<file path="config.mk">
export PLATFORM = asap7
export DESIGN_NAME = bcd_updown_counter_flat
export DESIGN_NICKNAME = d
export VERILOG_FILES = /design/src/rtl/bcd_pkg.sv /design/src/rtl/bcd_updown_counter_if.sv /design/src/rtl/bcd_digit_step.sv /design/src/rtl/bcd_updown_counter.sv /design/src/flat_wrapper.sv
export SDC_FILE = /design/constraint.sdc
export NUM_CORES = 1
export LEC_CHECK = 0
export BUFFER_PORTS_ARGS = -buffer_cell BUFx2_ASAP7_75t_R
export CORE_UTILIZATION = 56
export CORNER = TC
export DETAILED_ROUTE_END_ITERATION = 10
export PLACE_DENSITY = 0.87
export SYNTH_ARGS = -nofsm -noshare
export SYNTH_HDL_FRONTEND = slang
export SYNTH_SLANG_ARGS = --single-unit
</file>
<file path="constraint.sdc">
# times in ps, capacitances in fF
create_clock -name clk -period 420 [get_ports clk]
set_clock_uncertainty 20 [all_clocks]
set_input_delay 21 -clock clk [delete_from_list [all_inputs] [get_ports clk]]
set_output_delay 21 -clock clk [all_outputs]
set_load 0.5 [all_outputs]
</file>
<file path="src/rtl/bcd_pkg.sv">
// bcd_pkg: packed-BCD digit type and elaboration-time helpers shared by the BCD counter.
package bcd_pkg;
    typedef logic [3:0] bcd_digit_t;
    localparam bcd_digit_t BCD_MAX_DIGIT = 4'd9;
    function automatic logic [31:0] to_bcd(int value, int digits);
        logic [31:0] r;
        int v;
        r = '0;
        v = value;
        for (int i = 0; i < 8; i++) begin
            if (i < digits) begin
                r[4*i +: 4] = 4'(v % 10);
                v = v / 10;
            end
        end
        return r;
    endfunction
    function automatic logic bcd_valid(logic [31:0] v);
        for (int i = 0; i < 8; i++) begin
            if (v[4*i +: 4] > BCD_MAX_DIGIT) return 1'b0;
        end
        return 1'b1;
    endfunction
endpackage

</file>
<file path="src/rtl/bcd_updown_counter_if.sv">
// bcd_updown_counter_if: request/status bundle between gate logic and the BCD occupancy counter.
interface bcd_updown_counter_if #(
    parameter int DIGITS = 4
);
    logic                  inc;
    logic                  dec;
    logic                  clr;
    logic                  load;
    logic [4*DIGITS-1:0]   load_value;
    logic [4*DIGITS-1:0]   count_bcd;
    logic                  full;
    logic                  empty;
    logic                  overflow;
    logic                  underflow;
    logic                  load_err;
    modport master (
        output inc, dec, clr, load, load_value,
        input  count_bcd, full, empty, overflow, underflow, load_err
    );
    modport slave (
        input  inc, dec, clr, load, load_value,
        output count_bcd, full, empty, overflow, underflow, load_err
    );
endinterface

</file>
<file path="src/rtl/bcd_digit_step.sv">
// bcd_digit_step: one decimal digit of the +1/-1 ripple; i_cin is carry (up) or borrow (down).
module bcd_digit_step
    import bcd_pkg::*;
(
    input  bcd_digit_t i_digit,
    input  logic       i_up,
    input  logic       i_down,
    input  logic       i_cin,
    output bcd_digit_t o_digit,
    output logic       o_cout
);
    logic w_roll;
    assign w_roll  = i_cin & (i_up ? (i_digit == BCD_MAX_DIGIT) : (i_down & (i_digit == 4'd0)));
    assign o_cout  = w_roll;
    assign o_digit = !i_cin ? i_digit :
                     i_up   ? (w_roll ? 4'd0 : i_digit + 4'd1) :
                     i_down ? (w_roll ? BCD_MAX_DIGIT : i_digit - 4'd1) : i_digit;
endmodule

</file>
<file path="src/rtl/bcd_updown_counter.sv">
// bcd_updown_counter: N-digit packed-BCD occupancy counter with saturate/wrap at CAPACITY,
// validated load, clear and one-cycle overflow/underflow/load_err pulses.
module bcd_updown_counter
    import bcd_pkg::*;
#(
    parameter int DIGITS   = 4,
    parameter int CAPACITY = 9999,
    parameter bit WRAP     = 1'b0
) (
    input logic                 clk,
    input logic                 rst,
    bcd_updown_counter_if.slave bus
);
    localparam int W = 4 * DIGITS;
    localparam logic [W-1:0] CAP_BCD = W'(to_bcd(CAPACITY, DIGITS));

    if (DIGITS < 1 || DIGITS > 8 || CAPACITY < 1 || CAPACITY > 10**DIGITS - 1) begin : g_bad_param
        $error("bcd_updown_counter: DIGITS/CAPACITY out of range");
    end

    logic [W-1:0]  r_count;
    logic          r_ov;
    logic          r_un;
    logic          r_le;
    logic [W-1:0]  w_next;
    logic [W-1:0]  w_step;
    logic [DIGITS:0] w_cy;
    logic          w_up;
    logic          w_dn;
    logic          w_at_cap;
    logic          w_zero;
    logic          w_load_ok;
    logic          w_ov;
    logic          w_un;
    logic          w_le;
    logic          w_unused;

    // inc and dec together cancel, so the chain only ever sees one direction
    assign w_up      = bus.inc & ~bus.dec;
    assign w_dn      = bus.dec & ~bus.inc;
    assign w_at_cap  = r_count == CAP_BCD;
    assign w_zero    = r_count == '0;
    assign w_load_ok = bcd_valid(32'(bus.load_value)) && (bus.load_value <= CAP_BCD);
    assign w_cy[0]   = 1'b1;
    assign w_unused  = w_cy[DIGITS];

    for (genvar d = 0; d < DIGITS; d++) begin : g_digit
        bcd_digit_step u_step (
            .i_digit (r_count[4*d +: 4]),
            .i_up    (w_up),
            .i_down  (w_dn),
            .i_cin   (w_cy[d]),
            .o_digit (w_step[4*d +: 4]),
            .o_cout  (w_cy[d+1])
        );
    end

    always_comb begin
        w_next = r_count;
        w_ov   = 1'b0;
        w_un   = 1'b0;
        w_le   = 1'b0;
        if (bus.clr) begin
            w_next = '0;
        end else if (bus.load) begin
            w_next = w_load_ok ? bus.load_value : r_count;
            w_le   = !w_load_ok;
        end else if (w_up) begin
            w_next = w_at_cap ? (WRAP ? '0 : r_count) : w_step;
            w_ov   = w_at_cap;
        end else if (w_dn) begin
            w_next = w_zero ? (WRAP ? CAP_BCD : r_count) : w_step;
            w_un   = w_zero;
        end
    end

    always_ff @(posedge clk) begin
        if (rst) begin
            r_count <= '0;
            r_ov    <= 1'b0;
            r_un    <= 1'b0;
            r_le    <= 1'b0;
        end else begin
            r_count <= w_next;
            r_ov    <= w_ov;
            r_un    <= w_un;
            r_le    <= w_le;
        end
    end

    assign bus.count_bcd = r_count;
    assign bus.full      = w_at_cap;
    assign bus.empty     = w_zero;
    assign bus.overflow  = r_ov;
    assign bus.underflow = r_un;
    assign bus.load_err  = r_le;
endmodule

</file>
<file path="src/flat_wrapper.sv">
// flat-port wrapper written by rule: the top's interface ports become plain ports
module bcd_updown_counter_flat import bcd_pkg::*;
#(
    parameter int DIGITS   = 4,
    parameter int CAPACITY = 9999,
    parameter bit WRAP     = 1'b0
)
  (clk, rst, bus_inc, bus_dec, bus_clr, bus_load, bus_load_value, bus_count_bcd, bus_full, bus_empty, bus_overflow, bus_underflow, bus_load_err);
  bcd_updown_counter_if #(.DIGITS(DIGITS)) bus_i ();
  input logic clk;
  input logic rst;
  input wire logic [$bits(bus_i.inc)-1:0] bus_inc;
  input wire logic [$bits(bus_i.dec)-1:0] bus_dec;
  input wire logic [$bits(bus_i.clr)-1:0] bus_clr;
  input wire logic [$bits(bus_i.load)-1:0] bus_load;
  input wire logic [$bits(bus_i.load_value)-1:0] bus_load_value;
  output wire logic [$bits(bus_i.count_bcd)-1:0] bus_count_bcd;
  output wire logic [$bits(bus_i.full)-1:0] bus_full;
  output wire logic [$bits(bus_i.empty)-1:0] bus_empty;
  output wire logic [$bits(bus_i.overflow)-1:0] bus_overflow;
  output wire logic [$bits(bus_i.underflow)-1:0] bus_underflow;
  output wire logic [$bits(bus_i.load_err)-1:0] bus_load_err;
  assign bus_i.inc = bus_inc;
  assign bus_i.dec = bus_dec;
  assign bus_i.clr = bus_clr;
  assign bus_i.load = bus_load;
  assign bus_i.load_value = bus_load_value;
  assign bus_count_bcd = bus_i.count_bcd;
  assign bus_full = bus_i.full;
  assign bus_empty = bus_i.empty;
  assign bus_overflow = bus_i.overflow;
  assign bus_underflow = bus_i.underflow;
  assign bus_load_err = bus_i.load_err;
  bcd_updown_counter #(.DIGITS(DIGITS), .CAPACITY(CAPACITY), .WRAP(WRAP)) u_core (.clk(clk), .rst(rst), .bus(bus_i));
endmodule
</file>
# Word level (Yosys, flattened, before mapping)

Index checks and enable logic that the tools add are counted.

Bitwise gates (word level): 14
Reductions and logical operators: 13
Order comparisons: 5
Equal/unequal tests: 8
Multiplexer cells: 45
Add/sub/neg operators: 8

Operator list:

| operator               | number |
|---|---|
| $mux W16               | 6 |
| $mux W4                | 15 |
| $mux W1                | 24 |
| $add A4 B1 Y4 const B  | 4 |
| $eq A16 B16 Y1 const B | 1 |
| $eq A4 B4 Y1 const B   | 4 |
| $gt A4 B4 Y1 const B   | 4 |
| $le A16 B16 Y1 const B | 1 |
| $logic_not A16 Y1      | 1 |
| $logic_not A4 Y1       | 4 |
| $sub A4 B1 Y4 const B  | 4 |
| $and A1 B1 Y1          | 9 |
| $ne A3 B3 Y1 const B   | 2 |
| $not A1 Y1             | 5 |
| $reduce_or A5 Y1       | 1 |
| $reduce_and A4 Y1      | 1 |
| $reduce_or A4 Y1       | 1 |
| $reduce_bool A3 Y1     | 1 |
| $reduce_or A3 Y1       | 1 |
| $ne A2 B1 Y1 const B   | 1 |
| $reduce_or A2 Y1       | 1 |
| $logic_and A1 B1 Y1    | 1 |
| $logic_not A1 Y1       | 1 |

Input port bits: 22
Register bits after elaboration: 19

# Logic depth before layout (Yosys ltp)

Gate-level depths: netlist of the first run.

Depth after elaboration: 14
Depth in mapped cells: 9
Depth with buffers taken out: 6

# By module

Synthesis of the first run repeated with hierarchy kept, for this count alone.

Cells, all modules: 295
Area total of the unflattened synthesis: 31.216 um^2

Modules (own cells, without submodules):

| module             | area each (um^2) | cells each | times used |
|---|---|---|---|
| bcd_updown_counter | 16.694           | 143        | 1 |
| bcd_digit_step     | 3.630            | 38         | 4 |

# Least setup slack after synthesis of the first run

OpenSTA, ideal clock, no wires.

Kind: reg2reg
Start: register u_core.r_count[0] (netlist: u_core.bus.count_bcd[0])
End: register u_core.r_count[4] (netlist: u_core.bus.count_bcd[4])
Setup time: 6.3 ps
Arrival: 292.6 ps
Cell stages (with the launch flop): 9
Path buffers: 2
Slack: 101.1 ps
Cells stage by stage: DFFHQNx1 > BUFx3 > OR4x1 > NOR3x1 > AND5x1 > AOI211x1 > BUFx3 > OA211x2 > OA221x2

Longest elaborated chain between the ends: 11
Elaborated cells between the ends (all ways): 19

Ends and longest elaborated chain:

| item                       | RTL line                                   | text |
|---|---|---|
| from (decl)                | bcd_updown_counter.sv:21                   | `logic [W-1:0] r_count;` |
| from (signal assigned)     | bcd_updown_counter.sv:84                   | `r_count <= w_next;` |
| $logic_not A4 Y1           | bcd_digit_step.sv:13                       | `assign w_roll = i_cin & (i_up ? (i_digit == BCD_MAX_DIGIT) : (i_down & (i_digit == 4'd0)));` |
| $and A1 B1 Y1              | bcd_digit_step.sv:13                       |  |
| $mux W1                    | bcd_digit_step.sv:13                       |  |
| $and A1 B1 Y1              | bcd_digit_step.sv:13                       |  |
| $mux W4 (on tied branches) | bcd_digit_step.sv:17, bcd_digit_step.sv:16 |  |
| $mux W4                    | bcd_digit_step.sv:16                       | `i_up ? (w_roll ? 4'd0 : i_digit + 4'd1) :` |
| $mux W4                    | bcd_digit_step.sv:15                       | `assign o_digit = !i_cin ? i_digit :` |
| $mux W16                   | bcd_updown_counter.sv:72                   | `w_next = w_zero ? (WRAP ? CAP_BCD : r_count) : w_step;` |
| $mux W16                   | bcd_updown_counter.sv:71                   | `end else if (w_dn) begin` |
| $mux W16                   | bcd_updown_counter.sv:68                   | `end else if (w_up) begin` |
| $mux W16                   | bcd_updown_counter.sv:65                   | `end else if (bus.load) begin` |

Several ways; a longest one is shown, not always the timed one. The select of a mux whose other input is x is not followed.
A chain may end at the register's enable or synchronous reset.

# Worst setup path after layout of the first run

Start: register u_core.r_count[9] (netlist: u_core.bus.count_bcd[9])
End: register u_core.r_count[2] (netlist: u_core.bus.count_bcd[2])

Longest elaborated chain between the ends: 3
Elaborated cells between the ends (all ways): 5

Ends and longest elaborated chain:

| item                                                | RTL line |
|---|---|
| $eq A16 B16 Y1 or $logic_not A16 Y1 (tied branches) | bcd_updown_counter.sv:41, bcd_updown_counter.sv:42 |
| $ne A3 B3 Y1 (no source line)                       | n/a |
| $reduce_and A4 Y1 (no source line) *                | n/a |

Every way passes the cells marked *; elsewhere a longest branch is shown, timed or not.

==> results of run 1 <==
[metal layers]
metal / track usage / share of wire / vias up
M1: - / - / 897
M2: 0.219 / 0.35 / 1201
M3: 0.210 / 0.48 / 188
M4: 0.0234 / 0.13 / 32
M5: 0.0329 / 0.038 / 0
M6: 0 / 0 / 0
M7: 0 / 0 / -
[critical path: cells and delay by family (launching register included)]
family / cells / cell delay, ps
AO/OA/AOI/OAI: 3 / 164
buffers and inverters: 1 / 21
flip-flops: 1 / 81
AND/OR/NAND/NOR: 3 / 105
[layout by cell type, fill, tap and decap left out, drive strengths merged, types with 2 or more instances in the layout]
cell,n
AO22,3
OR4,11
OAI22,2
AOI21,2
OR3,6
NOR2,3
AND4,11
AO31,3
INV,26
OR2,3
OA211,17
AND5,2
AND2,12
AOI211,4
AO21,19
DFFHQN,19
AOI22,2
BUF,74
OA21,10
XNOR2,18
OA221,3
AND3,5
NAND2,10
[state kept, by name, indices dropped and copies added, names as in the netlist]
register              count
u_core.bus.count_bcd     16
u_core.bus.load_err       1
u_core.bus.overflow       1
u_core.bus.underflow      1
[power breakdown]
part | total [µW] | switching [µW] | internal (µW) | leakage, µW
Combinational | 65.2 | 30.1 | 35.0 | 0.0240
Clock | 36.0 | 18.7 | 17.4 | 0.000512
Sequential | 58.3 | 2.14 | 56.2 | 0.00421
Total | 159 | 50.9 | 109 | 0.0287
[worst min path at each step]
stage	start	endpoint	slack (ps)
floorplan	bus_load_value[10]	u_core.bus.count_bcd[10]	12
CTS	bus_clr	u_core.bus.count_bcd[10]	0.001
global placement	bus_load_value[10]	u_core.bus.count_bcd[10]	34
finish	bus_clr	u_core.bus.count_bcd[10]	-0.9
global route	bus_clr	u_core.bus.count_bcd[10]	0.1
detailed placement	bus_load_value[10]	u_core.bus.count_bcd[10]	35
[through the flow]
| stage | hold slack, ps | instances |
|---|---|---|
| after floorplan | 11.8 | 215 |
| after global placement | 33.9 | 302 |
| after CTS | 0.00101 | 321 |
| after detailed placement | 35.4 | 302 |
| final | -0.913 | 323 |
| after global routing | 0.111 | 323 |
[final cells by class]
| cell class | count | area [µm²] | share of cell area |
|---|---|---|---|
| multi-input cells | 154 | 18.0 | 0.565 |
| flip-flops and latches | 19 | 5.54 | 0.174 |
| repair buffers | 70 | 5.28 | 0.166 |
| well taps | 50 | 1.46 | 0.0458 |
| inverters | 26 | 1.15 | 0.0362 |
| clock buffers | 4 | 0.423 | 0.0133 |
[logic make-up (layout without fill, tap and decap cells)]
kind of cell           Yosys count  count (layout)  synth area share
XOR/XNOR                        19              19             0.116
AO/OA/AOI/OAI                   68              69             0.322
buffers and inverters           43             100             0.108
flip-flops                      19              19             0.211
AND/OR/NAND/NOR                 66              66             0.242
[what timing repair did]
action                     in CTS  in global routing
setup endpoints to repair      14                  0
hold endpoints to repair        8                  2
hold buffers                   14                  2
==> flow_summary.ini, run 1 <==
[global_route]
globalRouteOverflowTotal = 0
grt_pass1_wl_um = 991
first_global_vias = 2124
grt_max_degree = 20
track_usage = 0.101

[placed_design]
hpwl_um = 470
placed_cell_area_um2 = 30.1
port_buffers = 42
routabilityCongestion = 0.501
pre_cts_slack_ps = -12.6

[yosys]
syn_inst = 215
ys_seq_area_frac = 0.211
yosysUniqueCellTypes = 36
synth_top_area_share = 0.211
synth_top_area_cell = DFFHQNx1
syn_avg_cell_area_um2 = 0.122
ys_warn_count = 1
synth-async-reset-ratio = 0
synth_area_um2 = 26.2
yosysMostFrequentCell = INVx1
ys_seq_elements = 19
ys.flop_type = DFFHQNx1
syn-num-nets = 237
ys_top_cells_by_count = INVx1, AO21x1, DFFHQNx1
synth.top_cells.by_area = DFFHQNx1, XNOR2x2, OA211x2

[timing]
maxSlewViolCount = 0
max_freq_mhz = 2490
worstMarginPinSlew_ps = 137
setup_ws_ps = 18.6
hold_ws_ps = -0.913
relSlewSlack = 0.572
rsz0062_at_grt = no
period_share = 0.956
finalSetupViolations = 0
fin_crit_ps = 401
timing.setup.tns_ps = 0
hold_viol = 1

[critical_path]
arrival_ps = 420
timing.rr.end = u_core.bus.count_bcd[2]
cp_max_fo = 11
endpoint_kind = flop
startpoint = u_core.bus.count_bcd[9]
cpMostUsedCell = AOI211x1
r2r_cells = 7
cp-endpoint = u_core.bus.count_bcd[2]
reg2reg_slack_ps = 19
path_class = reg -> reg
start_kind = flop
crit_chain = AND4x1, AND4x2, OR3x1, AOI211x1, OA211x2, AOI211x1, BUFx2
reg2reg_from = u_core.bus.count_bcd[9]
cp_slowest_cell = DFFHQNx1
max_stage_delay_ps = 81
crit_required_ps = 439

[cts]
path_clk_slew_ps = 36
cts_buffers = 3
cts_setup_buffers = 0
clk_latency_ps = 48
clockBufferDepth = 2
ctsRootBufferMaster = BUFx2
ctsResizeCount = 0
ctsHtreeMaxLevel = 1
cts_tree = done
cts.sinks = 19

[layout]
utilization = 0.694
syn2layout_area_growth_pct = 21.6
final_nets = 296
diodes = 0
drive_gt1_frac = 0.527
stdcell_area_um2 = 31.9
fillers = 250

[pwr]
leakagePower_uw = 0.0287
power_uw = 159
ir_drop_v = 0.00122
pwr_density_cell_nw_per_um2 = 5010

[detailed_routing]
vias = 2318
wire_per_inst_um = 1.95
postRouteAntennaNets = 0
wl_m2_um = 221
m3_length_um = 303
detail_route.drc_violations = 0
drt_iter0_drc = 47
wl_m4_um = 80
routed_via_density = 7.18
drtPass1Iterations = 3
routed_wl_um = 630

[min_path]
min_path_cells = 4
hold_class = in -> reg

[floorplan]
die-area_um2 = 78.1
initial_core_util = 0.570
fp-row-count = 25
io_pins = 43
die_h_um = 8.84
die_w_um = 8.84
core_um2 = 45.9

[status]
run_status = finished with violations
violations = hold timing

[job]
maxCapViolCount = 0
No activity file was read; power rests on OpenSTA's default activity.
==> inputs of run 2 (changes only) <==
--- a/config.mk
+++ b/config.mk
@@ -10,6 +10,7 @@
 export CORNER = TC
 export DETAILED_ROUTE_END_ITERATION = 10
 export PLACE_DENSITY = 0.87
+export SETUP_SLACK_MARGIN = 50.0
 export SYNTH_ARGS = -nofsm -noshare
 export SYNTH_HDL_FRONTEND = slang
 export SYNTH_SLANG_ARGS = --single-unit
==> flow_summary.ini, run 2 (synthesized netlist as in run 1, its figures left out) <==
[global_route]
first_global_vias = 2122
globalRouteOverflowTotal = 0
grt_max_degree = 20
grt_pass1_wl_mm = 1.00
track_usage = 0.102

[timing]
hold_ws_ps = -1.75
timing.setup.tns_ps = 0
max_freq_mhz = 2840
relSlewSlack = 0.608
finalSetupViolations = 0
fin_crit_ps = 353
setup_ws_ps = 67.4
worstMarginPinSlew_ps = 126
hold_viol = 2
maxSlewViolCount = 0
rsz0062_at_grt = no
period_share = 0.840

[floorplan]
die_h_um = 8.84
die_w_um = 8.84
core_um2 = 45.9
fp-row-count = 25
initial_core_util = 0.570
io_pins = 43
die-area_um2 = 78.1

[layout]
largest_reg_flops = 16
final_nets = 298
drive_gt1_frac = 0.531
syn2layout_area_growth_pct = 22.3
layout_common_cells = BUFx2, INVx1, AO21x1, DFFHQNx1, XNOR2x2
diodes = 0
ff_latch_area_um2 = 5.54
multi_input_area_um2 = 18.0
fillers = 249
final_common_cell = BUFx2
final_cells = 325

[cts]
cts.sinks = 19
cts_buffers = 3
ctsRootBufferMaster = BUFx2
ctsHtreeMaxLevel = 1
ctsResizeCount = 0
cts_tree = done
clockBufferDepth = 2
clk_latency_ps = 49
path_clk_slew_ps = 37

[detailed_routing]
wl_m4_um = 81
postRouteAntennaNets = 0
drt_iter0_drc = 90
detail_route.drc_violations = 0
vias = 2348
drtPass1Iterations = 4
m3_length_um = 315
routed_via_density = 7.22
wire_per_inst_um = 1.98
routed_wl_um = 645
wl_m2_um = 221

[pwr]
pwr-share-clk = 0.224
leakagePower_uw = 0.0289
swShare = 0.319
power.switching_uw = 51.2
p_comb_frac = 0.412
pwr_density_cell_nw_per_um2 = 5010
ir_drop_v = 0.00120
power_frac_seq = 0.363
internal_power_uw = 109

[placed_design]
port_buffers = 42
routabilityCongestion = 0.501
pre_cts_slack_ps = -12.6
placed_cells = 302
hpwl_um = 470

[critical_path]
crit_chain = BUFx3, OR4x1, NOR3x1, AND5x1, AOI211x1, BUFx3, OA211x2, AOI221x1, BUFx2
arrival_ps = 372
cp_max_fo = 8
start_kind = flop
cpMostUsedCell = BUFx3
endpoint_kind = flop
path_class = reg -> reg
cp_slowest_cell = DFFHQNx1
crit_required_ps = 439
max_stage_delay_ps = 61

[status]
violations = hold timing
run_status = finished with violations

[job]
maxCapViolCount = 0

[min_path]
hold_class = in -> reg
==> run 2: changes by cell type in the layout (fill, tap and decap cells not counted) <==
| cell | delta |
|---|---|
| BUFx3 | +2 |
==> run 2: power groups by stage <==
stage               clock [µW]  combinational, µW  sequential, µW
floorplan                    0               50.6            60.5
global placement             0               61.1            60.6
detailed placement           0               61.8            60.7
CTS                       35.6               65.2            58.3
global route              36.9               68.5            58.4
finish                    36.0               66.1            58.3
==> run 2: repair_timing <==
action	in CTS	in global routing
hold buffers	14	2
setup buffers	2	0
hold endpoints to repair	8	2
endpoints found under the setup margin	16	0
==> run 2: routing by layer <==
metal | vias to the layer above | part of all wire | GRT usage
M7 | - | 0 | 0
M6 | 0 | 0 | 0
M5 | 0 | 0.042 | 0.0340
M4 | 34 | 0.13 | 0.0229
M3 | 180 | 0.49 | 0.209
M2 | 1233 | 0.34 | 0.226
M1 | 901 | - | -
==> run 2: cell type report <==
type                       instances  share of cell area
multi-input combinational        154               0.562
sequential                        19               0.173
timing repair buffer              72               0.170
tap                               50              0.0455
inverter                          26              0.0360
clock buffer                       4              0.0132
==> run 2: through the flow <==
stage / total power, µW / hold WS (ps) / cell area (µm²) / util
floorplan: 111 / 11.8 / 26.2 / -
global placement: 122 / 33.9 / 30.1 / 0.655
detailed placement: 122 / 35.4 / 30.1 / 0.655
CTS: 159 / 0.00101 / 31.9 / 0.694
global route: 164 / 0.111 / 32.0 / 0.697
finish: 160 / -1.75 / 32.0 / 0.697
==> run 2: path summary, 6_finish.rpt <==
kind	startpoint	to	slack (ps)	cells after the start
max reg2reg	u_core.bus.count_bcd[4]	u_core.bus.count_bcd[10]	67	9
min reg2reg	u_core.bus.count_bcd[8]	u_core.bus.underflow	71	3
min	bus_clr	u_core.bus.count_bcd[10]	-2	4
max	u_core.bus.count_bcd[4]	u_core.bus.count_bcd[10]	67	9
==> run 2: critical path: cells and delay by family (launching register included) <==
| family | cells | cell delay (ps) |
|---|---|---|
| buffers and inverters | 3 | 81 |
| AND/OR/NAND/NOR | 3 | 107 |
| AO/OA/AOI/OAI | 3 | 74 |
| flip-flops | 1 | 61 |
==> inputs of run 3 (changes only) <==
--- a/config.mk
+++ b/config.mk
@@ -5,11 +5,12 @@
 export SDC_FILE = /design/constraint.sdc
 export NUM_CORES = 1
 export LEC_CHECK = 0
+export ABC_AREA = 1
 export BUFFER_PORTS_ARGS = -buffer_cell BUFx2_ASAP7_75t_R
-export CORE_UTILIZATION = 56
+export CORE_UTILIZATION = 57
 export CORNER = TC
 export DETAILED_ROUTE_END_ITERATION = 10
-export PLACE_DENSITY = 0.87
+export PLACE_DENSITY = 0.88
 export SETUP_SLACK_MARGIN = 50.0
 export SYNTH_ARGS = -nofsm -noshare
 export SYNTH_HDL_FRONTEND = slang
==> constraint.sdc (replaced) <==
# times in ps, capacitances in fF
create_clock -name clk -period 360 [get_ports clk]
set_clock_uncertainty 20 [all_clocks]
set_input_delay 18 -clock clk [delete_from_list [all_inputs] [get_ports clk]]
set_output_delay 18 -clock clk [all_outputs]
set_load 0.5 [all_outputs]
==> flow_summary.ini, run 3 <==
[status]
run_status = completed

[critical_path]
cp_max_fo = 8
timing.rr.end = u_core.bus.count_bcd[15]
reg2reg_from = u_core.bus.count_bcd[2]
reg2reg_slack_ps = 50
path_class = reg -> reg
arrival_ps = 327
critPathTopFamily = simple AND/OR/NAND/NOR gates
cpMostUsedCell = NOR2x1
max_stage_delay_ps = 71
endpoint_kind = flop
cp_slowest_cell = DFFHQNx1
r2r_cells = 10
crit_chain = AND2x2, NAND2x1, NOR2x1, AND2x4, AOI21x1, NAND2x2, NOR2x2, INVx2, NOR2x1, NOR2x1
startpoint = u_core.bus.count_bcd[2]
crit_required_ps = 377
start_kind = flop
path_buf_inv = 1

[layout]
final_common_cell = BUFx2
final_nets = 364
largest_reg_flops = 16
drive_gt1_frac = 0.452
diodes = 0
layout_common_cells = BUFx2, NAND2x1, NOR2x1
syn2layout_area_growth_pct = 30.6

[yosys]
synth_top_area_cell = DFFHQNx1
synth_top_area_share = 0.194
ys_top_cells_by_count = NAND2x1, NOR2x1, OAI21x1
syn_avg_cell_area_um2 = 0.113
ys_seq_area_frac = 0.194
yosysUniqueCellTypes = 29
synth.top_cells.by_area = DFFHQNx1, NAND2x1, OAI21x1
synth-async-reset-ratio = 0
synth_area_um2 = 28.6
ys_seq_elements = 19
syn_inst = 253
ys.flop_type = DFFHQNx1
ys_warn_count = 1
yosysMostFrequentCell = NAND2x1
syn-num-nets = 275

[floorplan]
die-area_um2 = 82.5
die_h_um = 9.08
die_w_um = 9.08
fp-row-count = 25
core_um2 = 47.4
io_pins = 43
initial_core_util = 0.604

[cts]
cts.sinks = 19
clockBufferDepth = 2
clk_latency_ps = 47
ctsHtreeMaxLevel = 1
cts_tree = done
ctsRootBufferMaster = BUFx2
cts_buffers = 3
path_clk_slew_ps = 35

[placed_design]
port_buffers = 42
hpwl_um = 465
routabilityCongestion = 0.522

[detailed_routing]
postRouteAntennaNets = 0
drt_iter0_drc = 23
vias = 2460
detail_route.drc_violations = 0
wire_per_inst_um = 1.65
drtPass1Iterations = 3
routed_via_density = 6.29
routed_wl_um = 646

[timing]
finalSetupViolations = 0
rsz0062_at_grt = yes
timing.setup.tns_ps = 0
worstMarginPinSlew_ps = 118
period_share = 0.860
maxSlewViolCount = 0
fin_crit_ps = 310
max_freq_mhz = 3230
hold_viol = 0
relSlewSlack = 0.631

[min_path]
min_path_cells = 5
min_from = rst
holdPathEnd = u_core.bus.count_bcd[10]
hold_class = in -> reg

[global_route]
track_usage = 0.0950
globalRouteOverflowTotal = 0
first_global_vias = 2244
grt_pass1_wl_um = 980
grt_max_degree = 14

[job]
maxCapViolCount = 0

[pwr]
pwr_density_cell_nw_per_um2 = 5070
ir_drop_v = 0.00139
power_uw = 189
leakagePower_uw = 0.0331
==> run 3: cell type report <==
class                           count  area [µm²]
Multi-Input combinational cell    192        21.1
Fill cell                         236        10.0
Timing Repair Buffer               92        7.30
Sequential cell                    19        5.58
Inverter                           34        1.66
Tap cell                           50        1.46
Clock buffer                        4       0.292
==> run 3: worst max-delay path by stage <==
stage,depth (start not counted),to
detailed placement,9,u_core.bus.count_bcd[8]
global route,10,u_core.bus.count_bcd[15]
floorplan,11,u_core.bus.count_bcd[15]
finish,10,u_core.bus.count_bcd[15]
global placement,9,u_core.bus.count_bcd[8]
CTS,10,u_core.bus.count_bcd[8]
==> run 3: layer usage <==
layer  vias up  wire length, µm  global-route usage
M7           -                0                   0
M6           0                0                   0
M5           0               12              0.0200
M4          15               74              0.0321
M3         173              342               0.205
M2        1290              217               0.199
M1         982                -                   -
==> run 3: report_power, final <==
part           internal [µW]  switching, µW  leakage, µW  total (µW)
registers               65.5           2.55      0.00436        68.1
clock network           11.4           20.2     0.000273        31.6
logic                   40.2           49.5       0.0285        89.8
total                    117           72.3       0.0331         189
==> run 3: cell families after synthesis <==
group           Yosys count  share of synthesized area
xor+xnor                  8                     0.0449
simple gates            117                      0.408
buf+inv                  42                     0.0856
flops                    19                      0.194
compound gates           67                      0.268
==> run 3: repair_timing <==
| item | in CTS | in global routing |
|---|---|---|
| gates resized for setup | 3 | 6 |
| endpoints found under the setup margin | 16 | 16 |
| hold buffers | 16 | 1 |
| pin swaps | 3 | 10 |
| setup buffers | 11 | 15 |
| hold endpoints to repair | 13 | 1 |
==> run 3: worst reg2reg max path, stage delays in order, from the launching register on <==
cell      delay (ps)
DFFHQNx1          71
AND2x2            37
NAND2x1           14
NOR2x1            14
AND2x4            21
AOI21x1           17
NAND2x2           38
NOR2x2            32
INVx2             13
NOR2x1            11
NOR2x1            11
==> run 3: stage by stage <==
step	utilization	instance area, µm²	cells	hold WS (ps)	setup slack, ps
2_1_floorplan	-	28.6	253	5.40	47.2
3_3_place_gp	0.695	32.9	344	27.1	34.1
3_5_place_dp	0.695	32.9	344	28.1	28.2
4_1_cts	0.747	35.4	375	0.885	47.3
5_1_grt	0.789	37.4	391	2.37	44.1
6_report	0.789	37.4	391	2.57	50.4
